File: src/rtl/tmds_serializer_if.sv
// Word handshake between the TMDS encoders and the serializer.
// One word set per transfer; channel ch occupies word_data[ch*10 +: 10].
interface tmds_serializer_if #(
    parameter int unsigned NUM_CH = 3
);
    logic                   word_valid;
    logic                   word_ready;
    logic [NUM_CH*10-1:0]   word_data;

    modport master (
        output word_valid,
        output word_data,
        input  word_ready
    );

    modport slave (
        input  word_valid,
        input  word_data,
        output word_ready
    );
endinterface

File: src/rtl/tmds_serializer.sv
// N-channel TMDS word serializer running on the 5x pixel clock.
// Emits BITS_PER_CLK bits per cycle, LSB first, plus the matching TMDS clock-channel pattern.
module tmds_serializer #(
    parameter int unsigned NUM_CH       = 3,
    parameter int unsigned BITS_PER_CLK = 2,
    parameter logic [9:0]  IDLE_WORD    = 10'b1101010100,
    parameter int unsigned CNT_W        = 16
) (
    input  logic                           clk_5x_pixel,
    input  logic                           reset_n,
    tmds_serializer_if.slave               word_if,
    output logic [NUM_CH*BITS_PER_CLK-1:0] ser_data,
    output logic [BITS_PER_CLK-1:0]        ser_clk,
    output logic                           load_strobe,
    output logic                           underrun,
    output logic [CNT_W-1:0]               underrun_count,
    input  logic                           underrun_clr
);
    localparam int unsigned     PHASES      = 10 / BITS_PER_CLK;
    localparam int unsigned     PH_W        = (PHASES > 1) ? $clog2(PHASES) : 1;
    localparam logic [PH_W-1:0] LAST_PHASE  = PH_W'(PHASES - 1);
    localparam logic [9:0]      CLK_PATTERN = 10'b0000011111;
    localparam logic [CNT_W-1:0] CNT_MAX    = {CNT_W{1'b1}};

    if (BITS_PER_CLK != 1 && BITS_PER_CLK != 2 && BITS_PER_CLK != 5 && BITS_PER_CLK != 10)
    begin : g_bad_bpc
        $error("tmds_serializer: BITS_PER_CLK must be 1, 2, 5 or 10");
    end

    if (NUM_CH == 0 || CNT_W == 0) begin : g_bad_size
        $error("tmds_serializer: NUM_CH and CNT_W must be non-zero");
    end

    logic [PH_W-1:0]        r_phase;
    logic                   r_hold_valid;
    logic [NUM_CH*10-1:0]   r_hold_data;
    logic [9:0]             r_shift [NUM_CH];
    logic [9:0]             r_clk_shift;
    logic                   r_underrun;
    logic [CNT_W-1:0]       r_underrun_count;

    logic                   w_load_cycle;
    logic                   w_ready;
    logic                   w_accept;
    logic                   w_underrun_evt;

    assign w_load_cycle   = (r_phase == LAST_PHASE);
    // Ready on the load cycle too: the held word leaves as the new one arrives.
    assign w_ready        = ~r_hold_valid | w_load_cycle;
    assign w_accept       = word_if.word_valid & w_ready;
    assign w_underrun_evt = w_load_cycle & ~r_hold_valid;

    assign word_if.word_ready = w_ready;

    always_ff @(posedge clk_5x_pixel or negedge reset_n) begin
        if (!reset_n) begin
            r_phase <= '0;
        end else if (w_load_cycle) begin
            r_phase <= '0;
        end else begin
            r_phase <= r_phase + 1'b1;
        end
    end

    always_ff @(posedge clk_5x_pixel or negedge reset_n) begin
        if (!reset_n) begin
            r_hold_valid <= 1'b0;
            r_hold_data  <= '0;
        end else if (w_accept) begin
            r_hold_valid <= 1'b1;
            r_hold_data  <= word_if.word_data;
        end else if (w_load_cycle) begin
            r_hold_valid <= 1'b0;
        end
    end

    always_ff @(posedge clk_5x_pixel or negedge reset_n) begin
        if (!reset_n) begin
            for (int ch = 0; ch < NUM_CH; ch++) begin
                r_shift[ch] <= IDLE_WORD;
            end
            r_clk_shift <= CLK_PATTERN;
        end else if (w_load_cycle) begin
            // The held word is the one loaded; a same-cycle accept waits for the next frame.
            for (int ch = 0; ch < NUM_CH; ch++) begin
                r_shift[ch] <= r_hold_valid ? r_hold_data[ch*10 +: 10] : IDLE_WORD;
            end
            r_clk_shift <= CLK_PATTERN;
        end else begin
            for (int ch = 0; ch < NUM_CH; ch++) begin
                r_shift[ch] <= r_shift[ch] >> BITS_PER_CLK;
            end
            r_clk_shift <= r_clk_shift >> BITS_PER_CLK;
        end
    end

    always_ff @(posedge clk_5x_pixel or negedge reset_n) begin
        if (!reset_n) begin
            r_underrun       <= 1'b0;
            r_underrun_count <= '0;
        end else if (underrun_clr) begin
            r_underrun       <= 1'b0;
            r_underrun_count <= '0;
        end else if (w_underrun_evt) begin
            r_underrun <= 1'b1;
            if (r_underrun_count != CNT_MAX) begin
                r_underrun_count <= r_underrun_count + 1'b1;
            end
        end
    end

    always_comb begin
        ser_data = '0;
        for (int ch = 0; ch < NUM_CH; ch++) begin
            ser_data[ch*BITS_PER_CLK +: BITS_PER_CLK] = r_shift[ch][BITS_PER_CLK-1:0];
        end
    end

    assign ser_clk        = r_clk_shift[BITS_PER_CLK-1:0];
    // Gated so a single-phase build does not strobe while held in reset.
    assign load_strobe    = w_load_cycle & reset_n;
    assign underrun       = r_underrun;
    assign underrun_count = r_underrun_count;
endmodule

File: src/flat_wrapper.sv
// flat-port wrapper written by rule: the top's interface ports become plain ports
module tmds_serializer_flat 
#(
    parameter int unsigned NUM_CH       = 3,
    parameter int unsigned BITS_PER_CLK = 2,
    parameter logic [9:0]  IDLE_WORD    = 10'b1101010100,
    parameter int unsigned CNT_W        = 16
)
  (clk_5x_pixel, reset_n, ser_data, ser_clk, load_strobe, underrun, underrun_count, underrun_clr, word_if_word_valid, word_if_word_data, word_if_word_ready);
  tmds_serializer_if #(.NUM_CH(NUM_CH)) word_if_i ();
  input  logic clk_5x_pixel;
  input  logic reset_n;
  output logic [NUM_CH*BITS_PER_CLK-1:0] ser_data;
  output logic [BITS_PER_CLK-1:0] ser_clk;
  output logic load_strobe;
  output logic underrun;
  output logic [CNT_W-1:0] underrun_count;
  input  logic underrun_clr;
  input wire logic [$bits(word_if_i.word_valid)-1:0] word_if_word_valid;
  input wire logic [$bits(word_if_i.word_data)-1:0] word_if_word_data;
  output wire logic [$bits(word_if_i.word_ready)-1:0] word_if_word_ready;
  assign word_if_i.word_valid = word_if_word_valid;
  assign word_if_i.word_data = word_if_word_data;
  assign word_if_word_ready = word_if_i.word_ready;
  tmds_serializer #(.NUM_CH(NUM_CH), .BITS_PER_CLK(BITS_PER_CLK), .IDLE_WORD(IDLE_WORD), .CNT_W(CNT_W)) u_core (.clk_5x_pixel(clk_5x_pixel), .reset_n(reset_n), .word_if(word_if_i), .ser_data(ser_data), .ser_clk(ser_clk), .load_strobe(load_strobe), .underrun(underrun), .underrun_count(underrun_count), .underrun_clr(underrun_clr));
endmodule
File: config.mk
export PLATFORM = asap7
export DESIGN_NAME = tmds_serializer_flat
export DESIGN_NICKNAME = d
export VERILOG_FILES = /design/src/rtl/tmds_serializer_if.sv /design/src/rtl/tmds_serializer.sv /design/src/flat_wrapper.sv
export SDC_FILE = /design/constraint.sdc
export NUM_CORES = 1
export LEC_CHECK = 0
export BUFFER_PORTS_ARGS = -buffer_cell BUFx2_ASAP7_75t_R
export CAP_MARGIN = 20
export CORE_ASPECT_RATIO = 1.1
export CORE_UTILIZATION = 40
export CORNER = WC
export CTS_CLUSTER_SIZE = 28
export DETAILED_ROUTE_END_ITERATION = 12
export GPL_TIMING_DRIVEN = 0
export SETUP_SLACK_MARGIN = 30.0
export SYNTH_ARGS = -nofsm -noshare
export SYNTH_HDL_FRONTEND = slang
export SYNTH_SLANG_ARGS = --single-unit
export TNS_END_PERCENT = 5
File: constraint.sdc
# times in ps, capacitances in fF
create_clock -name clk_5x_pixel -period 344 [get_ports clk_5x_pixel]
set_input_delay 51.6 -clock clk_5x_pixel [delete_from_list [all_inputs] [get_ports clk_5x_pixel]]
set_output_delay 51.6 -clock clk_5x_pixel [all_outputs]
set_load 1 [all_outputs]
=== Yosys cells after proc, flatten, opt, wreduce, memory -nomap -nowiden ===
Index checks and enable logic that the tools add are counted.
W data, S select, Z words.

* Word-level logic and storage cells: 35
* Register bits after elaboration: 91
* Input port bits: 34
* Output and inout port bits: 27

* Multiplexer cells: 13
* Bitwise gates (word level): 5
* Reductions and logical operators: 4
* Eq/ne operators: 2
* Add/sub/neg operators: 2

{| class="wikitable"
|+ Operator list
! kind !! number
|-
| $mux W16 || 3
|-
| $mux W10 || 3
|-
| $mux W30 || 1
|-
| $add A16 B1 Y16 const B || 1
|-
| $ne A16 B16 Y1 const B || 1
|-
| $mux W8 || 1
|-
| $reduce_bool A2 Y1 || 3
|-
| $mux W1 || 4
|-
| $add A3 B1 Y3 const B || 1
|-
| $and A1 B1 Y1 || 3
|-
| $eq A3 B3 Y1 const B || 1
|-
| $mux W3 || 1
|-
| $reduce_and A2 Y1 || 1
|-
| $not A1 Y1 || 1
|-
| $or A1 B1 Y1 || 1
|}

=== Longest topological paths before layout ===
Gate-level depths: netlist of run 1.

* Depth in word-level cells: 4
* Mapped depth: 6
* Gate-level depth less buffers: 5

=== Least setup slack after synthesis of run 1 ===
Ideal clock, no wire load.

* Path kind: register to register
* Start: register u_core.r_underrun_count[8], in the netlist u_core.underrun_count[8]
* End: register u_core.r_underrun_count[6], in the netlist u_core.underrun_count[6]
* Path buffers: 2
* Arrival: 364.2 ps
* Cell stages (with the launch flop): 7
* Slack: -53.4 ps
* Clock period less this slack: 397.4 ps
* Cells stage by stage: DFFASRHQNx1 > BUFx6f > OR4x1 > OR4x2 > NOR2x2 > BUFx6f > OR3x2

* Cells in the longest elaborated chain, start to end: 3

{| class="wikitable"
|+ RTL lines
! element !! line !! text
|-
| from (decl) || tmds_serializer.sv:40 || <nowiki>logic [CNT_W-1:0] r_underrun_count;</nowiki>
|-
| from (signal assigned) || tmds_serializer.sv:107 || <nowiki>r_underrun_count <= r_underrun_count + 1'b1;</nowiki>
|-
| $ne A16 B16 Y1 || tmds_serializer.sv:106 || <nowiki>if (r_underrun_count != CNT_MAX) begin</nowiki>
|-
| $reduce_bool A2 Y1 (no source line) || - ||
|-
| $reduce_and A2 Y1 (no source line) || - ||
|}

Every way passes these cells.
A chain may end at the register's enable or synchronous reset.

=== Final worst setup path of run 1 ===
* Start: register u_core.r_phase[0]
* End: output load_strobe

* Cells in the longest elaborated chain, start to end: 2

{| class="wikitable"
|+ RTL lines
! element !! line !! text
|-
| from (decl) || tmds_serializer.sv:34 || <nowiki>logic [PH_W-1:0] r_phase;</nowiki>
|-
| from (signal assigned) || tmds_serializer.sv:61 || <nowiki>r_phase <= r_phase + 1'b1;</nowiki>
|-
| $eq A3 B3 Y1 || tmds_serializer.sv:47 || <nowiki>assign w_load_cycle = (r_phase == LAST_PHASE);</nowiki>
|-
| $and A1 B1 Y1 || tmds_serializer.sv:121 || <nowiki>assign load_strobe = w_load_cycle & reset_n;</nowiki>
|-
| to (decl) || flat_wrapper.sv:15 || <nowiki>output logic load_strobe;</nowiki>
|}

Every way passes these cells.

==> metrics.md, run 1 <==
| Metric | Value |
|---|---|
| Outcome | finished, violations left |
| Failing checks | setup timing |
| Yosys cell types | 33 |
| Placer congestion estimate | 0.507 |
| Inserted Clock Buffers | 9 |
| Critical Path Sink | load_strobe |
| Max clock buf depth | 2 |
| Fin. Hold Viols | 0 |
| # fillers | 772 |
| Area grow syn2layout | 34.5% |
| DRT antenna net count | 0 |
| IO Pins | 61 |
| TritonRoute pass-1 iters | 2 |
| Pwr dens | 5030 nW/um^2 |
| CP startpoint | u_core.r_phase[0] |
| Clk root buf | BUFx4 |
| PnR worst setup slack | -70.8 ps |
| Static Leakage | approximately 870 nW |
| Mapped Cells | 386 |
| Crit-path slowest cell | DFFASRHQNx1 |
| All-layer global routing usage | 7.81% |
| Peak VDD IR | 1560 uV |
| Std cell rows | 46 |
| Startpoint types | flip-flop |
| Largest net degree at the start of global routing | 37 |
| CP delay by family, top | flip-flops |
| Layout Nets | between 600 and 700 |
| Die ar. | 197 sq um |
| Layout cell share with drive strength beyond 1 | 37.1% |
| Slew Viols, Final | 0 |
| FF-to-FF path depth | 6 |
| Post-synthesis sequential area ratio | 54.8% |
| Area post-placement | 69.4 sq um |
| Fmax achieved | 2.41 GHz |
| WHS | 4.37 ps |
| Detailed Place HPWL | 807 um |
| WL M2 | 457 um |
| Area of the mapped netlist | between 50 and 60 sq um |
| CTS tree | built |
| Setup CP Type | flip-flop to output port |
| Core Region | 142 sq um |
| Clk slew on worst S/H paths | 39 ps |
| Initial core utilization | 40.8% |
| Clock Skew | approximately 6.7 ps |
| RSZ-0062 raised after global routing | true |
| H-tree depth | 3 |
| Post-synthesis sequential element count | 84 |
| Port Buf Inserts | 60 |
| Largest stage delay, worst path | 97 ps |
| Crit end category | output port |
| Clock period minus worst slack | 415 ps |
| Worst-Skew Late Latency | 94 ps |
| CP max FO | 2 |
| Critical Path RT | 292 ps |
| Clock sink count | 84 |
| First-pass GRT wire length | 1960 um |
| Die height | 14.6 um |
| Final Cycle Share | 121% |
| Mean Syn Cell Area | 0.150 sq um |
| Worst path bufs/invs | 4 |
| Via/cell ratio | roughly 6.3 |
| GRT overflow | 0 |
| Sequence of cells on the critical path | INVx1, OR3x1, INVx2, BUFx6f, AND2x4, BUFx6f |
| Iter 0 DRT Violations | roughly 130 |
| Start of the worst register-to-register path | u_core.underrun_count[8] |
| Total wire length | 1210 um |
| Vias in the first global route | 4,116 |
| Worst slew margin | 68.4% |
| Worst-Margin Slew | 101 ps |
| Setup slack, reg-to-reg | -67 ps |
| Levels on crit path | 6 |
| Min-Delay Path Class | primary input to flip-flop |
| M3 wire len | 608 um |
| Design Area, Final | 78.1 sq um |
| ANT cells | 0 |
| Total chip power | 0.393 mW |
| Max-cap violations | 0 |
| DIE WIDTH | 13.5 um |
| Via count | 4,364 |
| Drt drc | 0 |
| Synth warn | 1 |
| Wire length on M4 | 96 um |
| Setup-failing EPs final | 67 |
| Crit path DAT | 363 ps |
| Cell mode on critical path | BUFx6f |
| Wire per inst | 1.73 um |
| Reg-to-reg endpoint | u_core.underrun_count[3] |
where the power goes:
| group | switching, mW | total (mW) | internal (mW) | leakage [nW] |
|---|---|---|---|---|
| clock network | 0.0765 | 0.138 | 0.0614 | 27.8 |
| registers | 0.00651 | 0.178 | 0.171 | 176 |
| logic | 0.0359 | 0.0777 | 0.0411 | 665 |
| total | 0.119 | 0.393 | 0.273 | 869 |
what timing repair did:
| action | CTS | global route |
|---|---|---|
| setup buffers | 21 | 7 |
| gates resized for setup | 62 | 44 |
| hold endpoints to repair | 32 | 8 |
| pin swaps | 10 | 20 |
| hold buffers | 20 | 8 |
| cloned | 0 | 1 |
| setup endpoints to repair | 102 | 108 |
cell usage after synthesis:
master	n	share of area, %
BUFx3	3	0.45
NOR2x1	7	1.1
AND3x2	1	0.18
OAI22x1	1	0.25
OR5x2	2	0.45
OR3x1	23	3.5
OA211x2	7	1.4
OR4x1	5	0.88
AO21x1	33	5.0
OR2x2	2	0.30
OR3x2	10	1.8
AND4x2	1	0.20
AO21x2	1	0.18
AOI211x1	6	1.8
NAND2x1	3	0.45
AO221x1	1	0.25
AO31x2	1	0.40
INVx1	64	4.8
OAI21x1	16	3.2
XOR2x2	2	0.55
BUFx6f	2	0.50
NOR3x1	2	0.55
AND3x1	39	5.9
TIEHIx1	1	0.075
OA21x2	9	1.6
AND5x1	7	1.4
AOI21x1	9	1.8
DFFASRHQNx1	84	55
OR4x2	3	0.60
NOR2x2	1	0.25
AND2x2	2	0.30
AND4x1	8	1.4
BUFx2	30	3.8
area by class of cell:
class / count / area [sq um] / share of cell area [%]
Clock inverter: 3 / 0.233 / 0.299
Inverter: 64 / 2.96 / 3.79
Sequential cell: 84 / 31.8 / 40.8
Multi-Input combinational cell: 202 / 20.8 / 26.7
Clock buffer: 13 / 1.44 / 1.85
Timing Repair Buffer: 119 / 10.8 / 13.8
Buffer: 35 / 3.67 / 4.70
Tap cell: 92 / 2.68 / 3.43
Tie cell: 84 / 3.67 / 4.70
how the worst min path moves through the flow:
stage                                startpoint                     end  slack, ps  depth (start not counted)
after floorplan                         reset_n   u_core.r_clk_shift[0]          9                          0
after global placement    u_core.r_clk_shift[3]   u_core.r_clk_shift[2]         73                          1
after detailed placement                reset_n      u_core.ser_data[3]         67                          1
after CTS                 word_if_word_data[23]  u_core.r_hold_data[23]        0.1                          3
after global routing      word_if_word_data[14]  u_core.r_hold_data[14]       -0.9                          3
final                     word_if_word_data[14]  u_core.r_hold_data[14]          4                          3
state kept, by name, indices dropped and copies added, names as in the netlist:
name	count
u_core.underrun	1
u_core.ser_data	6
u_core.r_clk_shift	3
u_core.r_hold_valid	1
u_core.underrun_count	16
u_core.r_shift	24
u_core.r_phase	3
u_core.r_hold_data	30
tightest hold or removal path, delay by kind of cell:
family                 cells  cell delay (ps)
AND/OR/NAND/NOR            1               23
buffers and inverters      1               23
AO/OA/AOI/OAI              1               27
through the flow:
stage | util (%) | setup slack (ps) | setup TNS [ps] | cells
6_report | 54.9 | -70.8 | -1792 | 696
3_3_place_gp | 48.4 | -171 | -4682 | 621
4_1_cts | 53.1 | -71.3 | -1628 | 680
2_1_floorplan | - | -50.1 | -1244 | 469
3_5_place_dp | 48.8 | -79.4 | -3107 | 623
5_1_grt | 54.9 | -86.4 | -2321 | 696
cells in the final DEF (no fill, tap or decap), types with 2 or more instances in the layout:
| master | instances |
|---|---|
| AND3x1 | 39 |
| AND4x1 | 7 |
| AND4x2 | 2 |
| AND5x1 | 7 |
| AO21x1 | 33 |
| AOI211x1 | 6 |
| AOI21x1 | 9 |
| BUFx16f | 2 |
| BUFx2 | 89 |
| BUFx3 | 35 |
| BUFx4 | 10 |
| BUFx4f | 2 |
| BUFx6f | 26 |
| DFFASRHQNx1 | 84 |
| INVx1 | 56 |
| INVx2 | 6 |
| INVx3 | 3 |
| INVx4 | 2 |
| NAND2x1 | 2 |
| NOR2x1 | 6 |
| NOR2x2 | 2 |
| NOR3x1 | 2 |
| OA211x2 | 7 |
| OA21x2 | 9 |
| OAI21x1 | 16 |
| OR2x2 | 2 |
| OR3x1 | 23 |
| OR3x2 | 10 |
| OR4x1 | 4 |
| OR4x2 | 4 |
| OR5x2 | 2 |
| TIEHIx1 | 84 |
| XOR2x2 | 2 |
per-layer routing:
layer  track usage, %  share of wire (%)  vias to the layer above
M7                  0                  0                        -
M6                  0                  0                        0
M5               3.11                3.6                        0
M4               2.01                8.0                       39
M3               15.9                 50                      238
M2               17.2                 38                     2447
M1                  -                  -                     1640
cell families after synthesis:
kind of cell	count (synthesis)	synth area share [%]
other	1	0.0753
xor gates and xnor gates	2	0.552
and+or+nand+nor	116	19.1
buffers and inverters	99	9.54
DFF	84	54.8
AOI/OAI and AO/OA	84	15.9
Note: power is estimated with default switching activity, not from simulation.
==> run 2: changes to the inputs <==
ABC_AREA = 1   (was unset)
==> run 2 against run 1 <==
Effect of this change: the run still ends with setup timing unresolved; area after synthesis increased by 3.2%; setup slack lost 7.6 ps; core utilization is 0.97 points higher; sequential share of layout area fell by 2.1 points; largest cell class unchanged.
==> metrics.md, run 2 <==
| Metric | Value |
|---|---|
| Outcome | finished, violations left |
| Failing checks | setup timing |
| Initial core utilization | 40.7% (-0.15 points) |
| Worst slew margin | 29.1% (-39 points) |
| Synth top cells by count | DFFASRHQNx1 (84), NOR2x1 (57), AO21x1 (39) |
| Clock period minus worst slack | 422 ps (+7.64 ps) |
| Total wire length | 1160 um (-4.1%) |
| GRT overflow | 0 (unchanged) |
| Clock sink count | 84 (unchanged) |
| Post-synthesis sequential element count | 84 (unchanged) |
| Via count | 4,085 (-6.4%) |
| Placer congestion estimate | 0.516 (+1.8%) |
| Cell Count, Final, Fillers Out | 711 (+2.2%) |
| Top cells by area, synth | DFFASRHQNx1 (53%), NOR2x1 (8.3%), OAI21x1 (7.4%) |
| Port Buf Inserts | 59 (-1.7%) |
| Sequential Power Share | 43.3% (-1.8 points) |
| Area of the mapped netlist | 60.0 sq um (+3.2%) |
| IO Pins | 61 (unchanged) |
| Yosys cell types | 22 (-33%) |
| First-pass GRT wire length | 1940 um (-0.97%) |
| Area post-placement | 71.3 sq um (+2.7%) |
| DRT antenna net count | 0 (unchanged) |
| Layout Nets | 647 (+2.2%) |
| Die height | 14.8 um (+1.4%) |
| Largest register FFs | 30 (unchanged) |
| Die ar. | 203 sq um (+2.8%) |
| Fmax achieved | 2.37 GHz (-1.8%) |
| Largest net degree at the start of global routing | 32 (-14%) |
| Mapped Cells | 388 (+0.52%) |
| Layout cell share with drive strength beyond 1 | 36.0% (-1.1 points) |
| Drt drc | 0 (unchanged) |
| Std cell rows | 47 (+2.2%) |
| Core Region | 147 sq um (+3.6%) |
| Top reg by flops | u_core.r_hold_data |
| Startpoint types | flip-flop |
| Vias in the first global route | 3,960 (-3.8%) |
| Synth warn | 1 (unchanged) |
| Min-Delay Path Class | primary input to async pin |
| Pwr dens | 5160 nW/um^2 (+2.5%) |
| Detailed Place HPWL | 797 um (-1.2%) |
| Clk slew on worst S/H paths | 38 ps (about the same) |
| Setup CP Type | flip-flop to output port |
| Mean Syn Cell Area | 0.155 sq um (+2.7%) |
| Wire per inst | 1.63 um (-6.2%) |
| TritonRoute pass-1 iters | 2 (unchanged) |
| H-tree depth | 3 (unchanged) |
| Area grow syn2layout | 37.4% |
| Post-synthesis sequential area ratio | 53.1% (-1.7 points) |
| Most frequent cell after synthesis | DFFASRHQNx1 |
| Fin. Hold Viols | 0 (unchanged) |
| Via/cell ratio | 5.75 (-8.4%) |
| Peak VDD IR | 1870 uV (+20%) |
| Setup TNS | -2953 ps (-1161 ps) |
| Static Leakage | 940 nW (+8.2%) |
| Comb power frac | 21.8% (+2.0 points) |
| Slew Viols, Final | 0 (unchanged) |
| Max clock buf depth | 2 (unchanged) |
| PnR worst setup slack | -78.4 ps (-7.64 ps) |
| Iter 0 DRT Violations | 37 (-71%) |
| DIE WIDTH | 13.7 um (+1.4%) |
| Crit path DAT | 371 ps (+8 ps) |
| Switching fraction of total power | 30.2% (-0.10 points) |
| Worst-Skew Late Latency | 94 ps (about the same) |
| NetSw | 0.128 mW (+7.7%) |
| Area leader, netlist | DFFASRHQNx1 |
| Critical Path RT | 292 ps (about the same) |
| ANT cells | 0 (unchanged) |
| Setup-failing EPs final | 68 (+1.5%) |
| Clock share of power | 35.0% (about the same) |
| Int Pwr | 0.296 mW (+8.2%) |
| Commonest non-fill, non-tap cells in the layout | BUFx2 (89), DFFASRHQNx1 (84), TIEHIx1 (84) |
| Max-cap violations | 0 (unchanged) |
| RSZ-0062 raised after global routing | true |
| Worst-Margin Slew | 227 ps (+126 ps) |
| Clock Skew | 6.04 ps (-0.662 ps) |
| CTS tree | built |
| Inserted Clock Buffers | 9 (unchanged) |
| Cells after DPL | 626 (+0.48%) |
| Commonest non-fill, non-tap cell in the layout | BUFx2 |
| Clk root buf | BUFx4 |
| Prevailing post-synth register cell | DFFASRHQNx1 |
| Top-area cell type share of the netlist area | 53.1% (-1.7 points) |
| Crit end category | output port |
| CP max FO | 2 (unchanged) |
| Asr flop ratio synth | 100% (unchanged) |
| Design Area, Final | 82.4 sq um (+5.4%) |
| Final Cycle Share | 123% (+2.2 points) |
| All-layer global routing usage | 7.55% (-0.26 points) |
run 2: path summary, 6_finish.rpt:
path                                             from                endpoint  slack (ps)  depth (start not counted)
worst max-delay path                u_core.r_phase[0]             load_strobe         -78                          6
worst min-delay path                          reset_n         u_core.underrun           7                          3
worst max register to register      u_core.r_phase[0]  u_core.r_hold_data[18]         -61                          9
worst min register to register     u_core.r_shift[29]      u_core.r_shift[27]          68                          1
max in group asynchronous                     reset_n      u_core.r_shift[18]         188                          3
min in group clk_5x_pixel       word_if_word_data[27]  u_core.r_hold_data[27]           8                          3
run 2: cell families after synthesis:
logic type,share of synthesized area [%]
and+or+nand+nor,21.2
AOI/OAI and AO/OA,17.5
DFF,53.1
buffers and inverters,6.79
xor gates and xnor gates,1.34
other,0.0730
run 2: metrics by stage:
step	hold slack, ps	utilization, %	power [mW]	worst slack (ps)
2_1_floorplan	8.76	-	0.241	-86.8
3_3_place_gp	73.1	47.9	0.259	-180
3_5_place_dp	73.2	48.4	0.262	-131
4_1_cts	3.02	54.5	0.421	-82.1
5_1_grt	0.252	55.9	0.441	-93.9
6_report	6.88	55.9	0.425	-78.4
run 2: area by class of cell:
type                    count  area (sq um)
inverters                  35          2.11
clock inverters             2         0.175
well taps                  94          2.74
tie cells                  84          3.67
flip-flops and latches     84          31.8
clock buffers              13          1.68
plain buffers              29          3.65
repair buffers            131          12.2
fillers                   767          65.0
multi-input cells         239          24.3
run 2: power by group through the flow:
stage               clock [mW]  combinational (mW)  sequential, mW
floorplan                    0              0.0533           0.187
global placement             0              0.0706           0.189
detailed placement           0              0.0733           0.189
CTS                      0.152              0.0858           0.183
global route             0.159              0.0980           0.184
finish                   0.149              0.0925           0.184
run 2: per-layer routing:
layer	share of wire (%)	track usage, %	vias up	wire length, um
M7	0	0	-	0
M3	51	15.3	171	595
M5	3.1	2.74	0	36
M6	0	0	0	0
M1	-	-	1596	-
M4	6.8	2.21	39	79
M2	38	16.7	2279	445
run 2: timing repair:
action / 4_1_cts / 5_1_grt
endpoints found under the hold margin: 62 / 3
hold buffers: 33 / 4
setup buffers: 28 / 2
pin swaps: 18 / 10
gates resized for setup: 102 / 44
gates cloned: 1 / 2
endpoints found under the setup margin: 100 / 108
run 2: worst max-delay path, cell delays in order (launching register included):
cell and delay, ps:
DFFASRHQNx1 102, NAND2x1 35, NOR2x1 29, BUFx6f 35, BUFx12f 24, AND2x4 26, BUFx6f 24
==> run 3: changes to the inputs <==
CORE_UTILIZATION = 50   (was 40)
PLACE_DENSITY = 0.79   (was unset)
==> run 3 against run 2 <==
Effect of this change: global-route usage increased by 1.3 points; critical path depth unchanged; the flow still finishes with violations (setup timing); design area decreased by 2.6%; core utilization increased by 12 points; non-clock buffer count decreased by 12; die area decreased by 17%; clock skew decreased by 0.19 ps; cell count decreased by 3.0%; clock-buffer cell count increased by 1; critical path type unchanged.
==> metrics.md, run 3 (same netlist as run 2, synthesis figures left out) <==
| Metric | Value |
|---|---|
| Outcome | finished, violations left |
| Failing checks | setup timing |
| Die ar. | 168 sq um (-17%) |
| Std cell rows | 42 (-11%) |
| Port Buf Inserts | 59 (unchanged) |
| Clock Skew | 5.86 ps (-0.186 ps) |
| Drt drc | 0 (unchanged) |
| DRT antenna net count | 0 (unchanged) |
| Via count | 4,070 (-0.37%) |
| IO Pins | 61 (unchanged) |
| All-layer global routing usage | 8.80% (+1.3 points) |
| Worst path bufs/invs | 3 (unchanged) |
| Layout cell share with drive strength beyond 1 | 34.5% (-1.5 points) |
| Sequence of cells on the critical path | NAND2x1, NOR2x1, BUFx6f, BUFx12f, AND2x4, BUFx6f |
| Top reg by flops | u_core.r_hold_data |
| Cells after DPL | 616 (-1.6%) |
| Cell Count, Final, Fillers Out | 690 (-3.0%) |
| Static Leakage | 900 nW (-4.3%) |
| Max clock buf depth | 2 (unchanged) |
| Total chip power | 0.419 mW (-1.3%) |
| Setup CP Type | flip-flop to output port |
| Setup-failing EPs final | 66 (-2.9%) |
| Clk root buf | BUFx4 |
| Pwr dens | 5230 nW/um^2 (+1.4%) |
| Worst-Margin Slew | 196 ps (-30.4 ps) |
| Critical Path Sink | load_strobe |
| Peak VDD IR | 2480 uV (+33%) |
| Setup slack, reg-to-reg | -69 ps (-8 ps) |
| Clock period minus worst slack | 420 ps (-2.80 ps) |
| First-pass GRT wire length | 1900 um (-2.0%) |
| RSZ-0062 raised after global routing | true |
| Start of the worst register-to-register path | u_core.r_phase[0] |
| TritonRoute pass-1 iters | 3 (+1) |
| Startpoint types | flip-flop |
| PnR worst setup slack | -75.6 ps (+2.80 ps) |
| Int Pwr | 0.293 mW (-1.1%) |
| Iter 0 DRT Violations | 63 (+70%) |
| GRT overflow | 0 (unchanged) |
| Crit end category | output port |
| Commonest non-fill, non-tap cell in the layout | BUFx2 |
| Min-Delay Path Class | primary input to async pin |
| Largest register FFs | 30 (unchanged) |
| Total wire length | 1110 um (-4.3%) |
| Fin. Hold Viols | 0 (unchanged) |
| H-tree depth | 3 (unchanged) |
| Fmax achieved | 2.38 GHz (+0.67%) |
| Levels on crit path | 6 (unchanged) |
| NetSw | 0.126 mW (-1.7%) |
| Clock sink count | 84 (unchanged) |
| Slew Viols, Final | 0 (unchanged) |
| Layout Nets | 635 (-1.9%) |
| Initial core utilization | 51.0% (+10 points) |
| Die height | 13.5 um (-9.1%) |
| Placer congestion estimate | 0.506 (-1.9%) |
| CP startpoint | u_core.r_phase[0] |
| Crit-path slowest cell | DFFASRHQNx1 |
| Clock share of power | 35.6% (+0.6 points) |
| Vias in the first global route | 4,043 (+2.1%) |
| Final Cycle Share | 122% (-0.81 points) |
| Max-cap violations | 0 (unchanged) |
| Inserted Clock Buffers | 9 (unchanged) |
| CTS tree | built |
| Core Region | 118 sq um (-20%) |
| Worst slew margin | 38.6% (+9.5 points) |
| Comb power frac | 20.6% (-1.2 points) |
| CP max FO | 2 (unchanged) |
| Worst-Skew Late Latency | 92 ps (-2 ps) |
| Crit path DAT | 368 ps (-3 ps) |
| Wire per inst | 1.60 um (-1.4%) |
| Largest net degree at the start of global routing | 39 (+22%) |
| Via/cell ratio | 5.90 (+2.7%) |
| Sequential Power Share | 43.8% (+0.5 points) |
| Commonest non-fill, non-tap cells in the layout | BUFx2 (85), DFFASRHQNx1 (84), TIEHIx1 (84) |
| Largest stage delay, worst path | 103 ps (about the same) |
| Detailed Place HPWL | 758 um (-4.9%) |
| WHS | 4.39 ps (-2.49 ps) |
| Switching fraction of total power | 30.0% (-0.12 points) |
| Critical Path RT | 292 ps (about the same) |
| Cell mode on critical path | BUFx6f |
| Reg-to-reg endpoint | u_core.r_hold_data[16] |
| Clk slew on worst S/H paths | 37 ps (about the same) |
| CP delay by family, top | flip-flops |
| ANT cells | 0 (unchanged) |
| DIE WIDTH | 12.4 um (-9.0%) |
| FF-to-FF path depth | 10 (+1) |
| Area grow syn2layout | 33.8% |
-- run 3: cell types whose count changed in the layout (fill, tap and decap cells not counted), moves of 2 or more --
cell,delta
BUFx2,-4
NOR2x1,+3
BUFx12f,-2
NOR2x2,-3
BUFx6f,-4
-- run 3: power groups by stage --
stage                     combinational [mW]  clock [mW]  sequential (mW)
final                                 0.0865       0.149            0.184
after global routing                  0.0915       0.158            0.184
after CTS                             0.0844       0.151            0.184
after detailed placement              0.0727           0            0.189
after global placement                0.0699           0            0.189
after floorplan                       0.0533           0            0.187
-- run 3: worst min path at each step --
stage | startpoint | end | slack (ps) | cells after the start
2_1_floorplan | reset_n | u_core.r_clk_shift[0] | 9 | 0
3_3_place_gp | u_core.r_clk_shift[3] | u_core.r_clk_shift[2] | 73 | 1
3_5_place_dp | u_core.r_clk_shift[3] | u_core.r_clk_shift[2] | 74 | 1
4_1_cts | reset_n | u_core.r_clk_shift[0] | 5 | 3
5_1_grt | reset_n | u_core.r_clk_shift[0] | 4 | 3
6_report | reset_n | u_core.r_clk_shift[0] | 4 | 3
-- run 3: layout make-up --
type / instances / area (sq um)
well taps: 84 / 2.45
multi-input cells: 239 / 24.2
plain buffers: 29 / 3.24
clock buffers: 14 / 1.75
fillers: 582 / 37.4
inverters: 35 / 2.14
clock inverters: 2 / 0.160
repair buffers: 119 / 10.8
tie cells: 84 / 3.67
flip-flops and latches: 84 / 31.8
-- run 3: what timing repair did --
item	4_1_cts	5_1_grt
resized for setup	102	29
setup buffers	23	1
endpoints found under the setup margin	100	107
pin swaps	9	9
hold endpoints to repair	58	0
cloned	1	0
hold buffers	33	0
-- run 3: layer usage --
layer | part of all wire [%] | wire, um | track usage (%) | up-vias
M1 | - | - | - | 1573
M2 | 33 | 364 | 18.7 | 2238
M3 | 54 | 599 | 18.8 | 224
M4 | 9.6 | 106 | 2.37 | 35
M5 | 3.3 | 37 | 3.14 | 0
M6 | 0 | 0 | 0 | 0
M7 | 0 | 0 | 0 | -
-- run 3: through the flow --
stage               setup WS, ps  TNS, ps  area [sq um]  utilization (%)
detailed placement          -125    -3754          70.9             60.3
floorplan                  -86.8    -2065          63.6                -
finish                     -75.6    -3355          80.2             68.2
global route               -93.0    -4649          80.2             68.2
CTS                        -78.5    -2717          79.5             67.7
global placement            -167    -5244          70.3             59.8
-- run 3: worst min-delay path, cell delays in order --
cell	delay, ps
BUFx2	19
BUFx4	38
BUFx12f	33
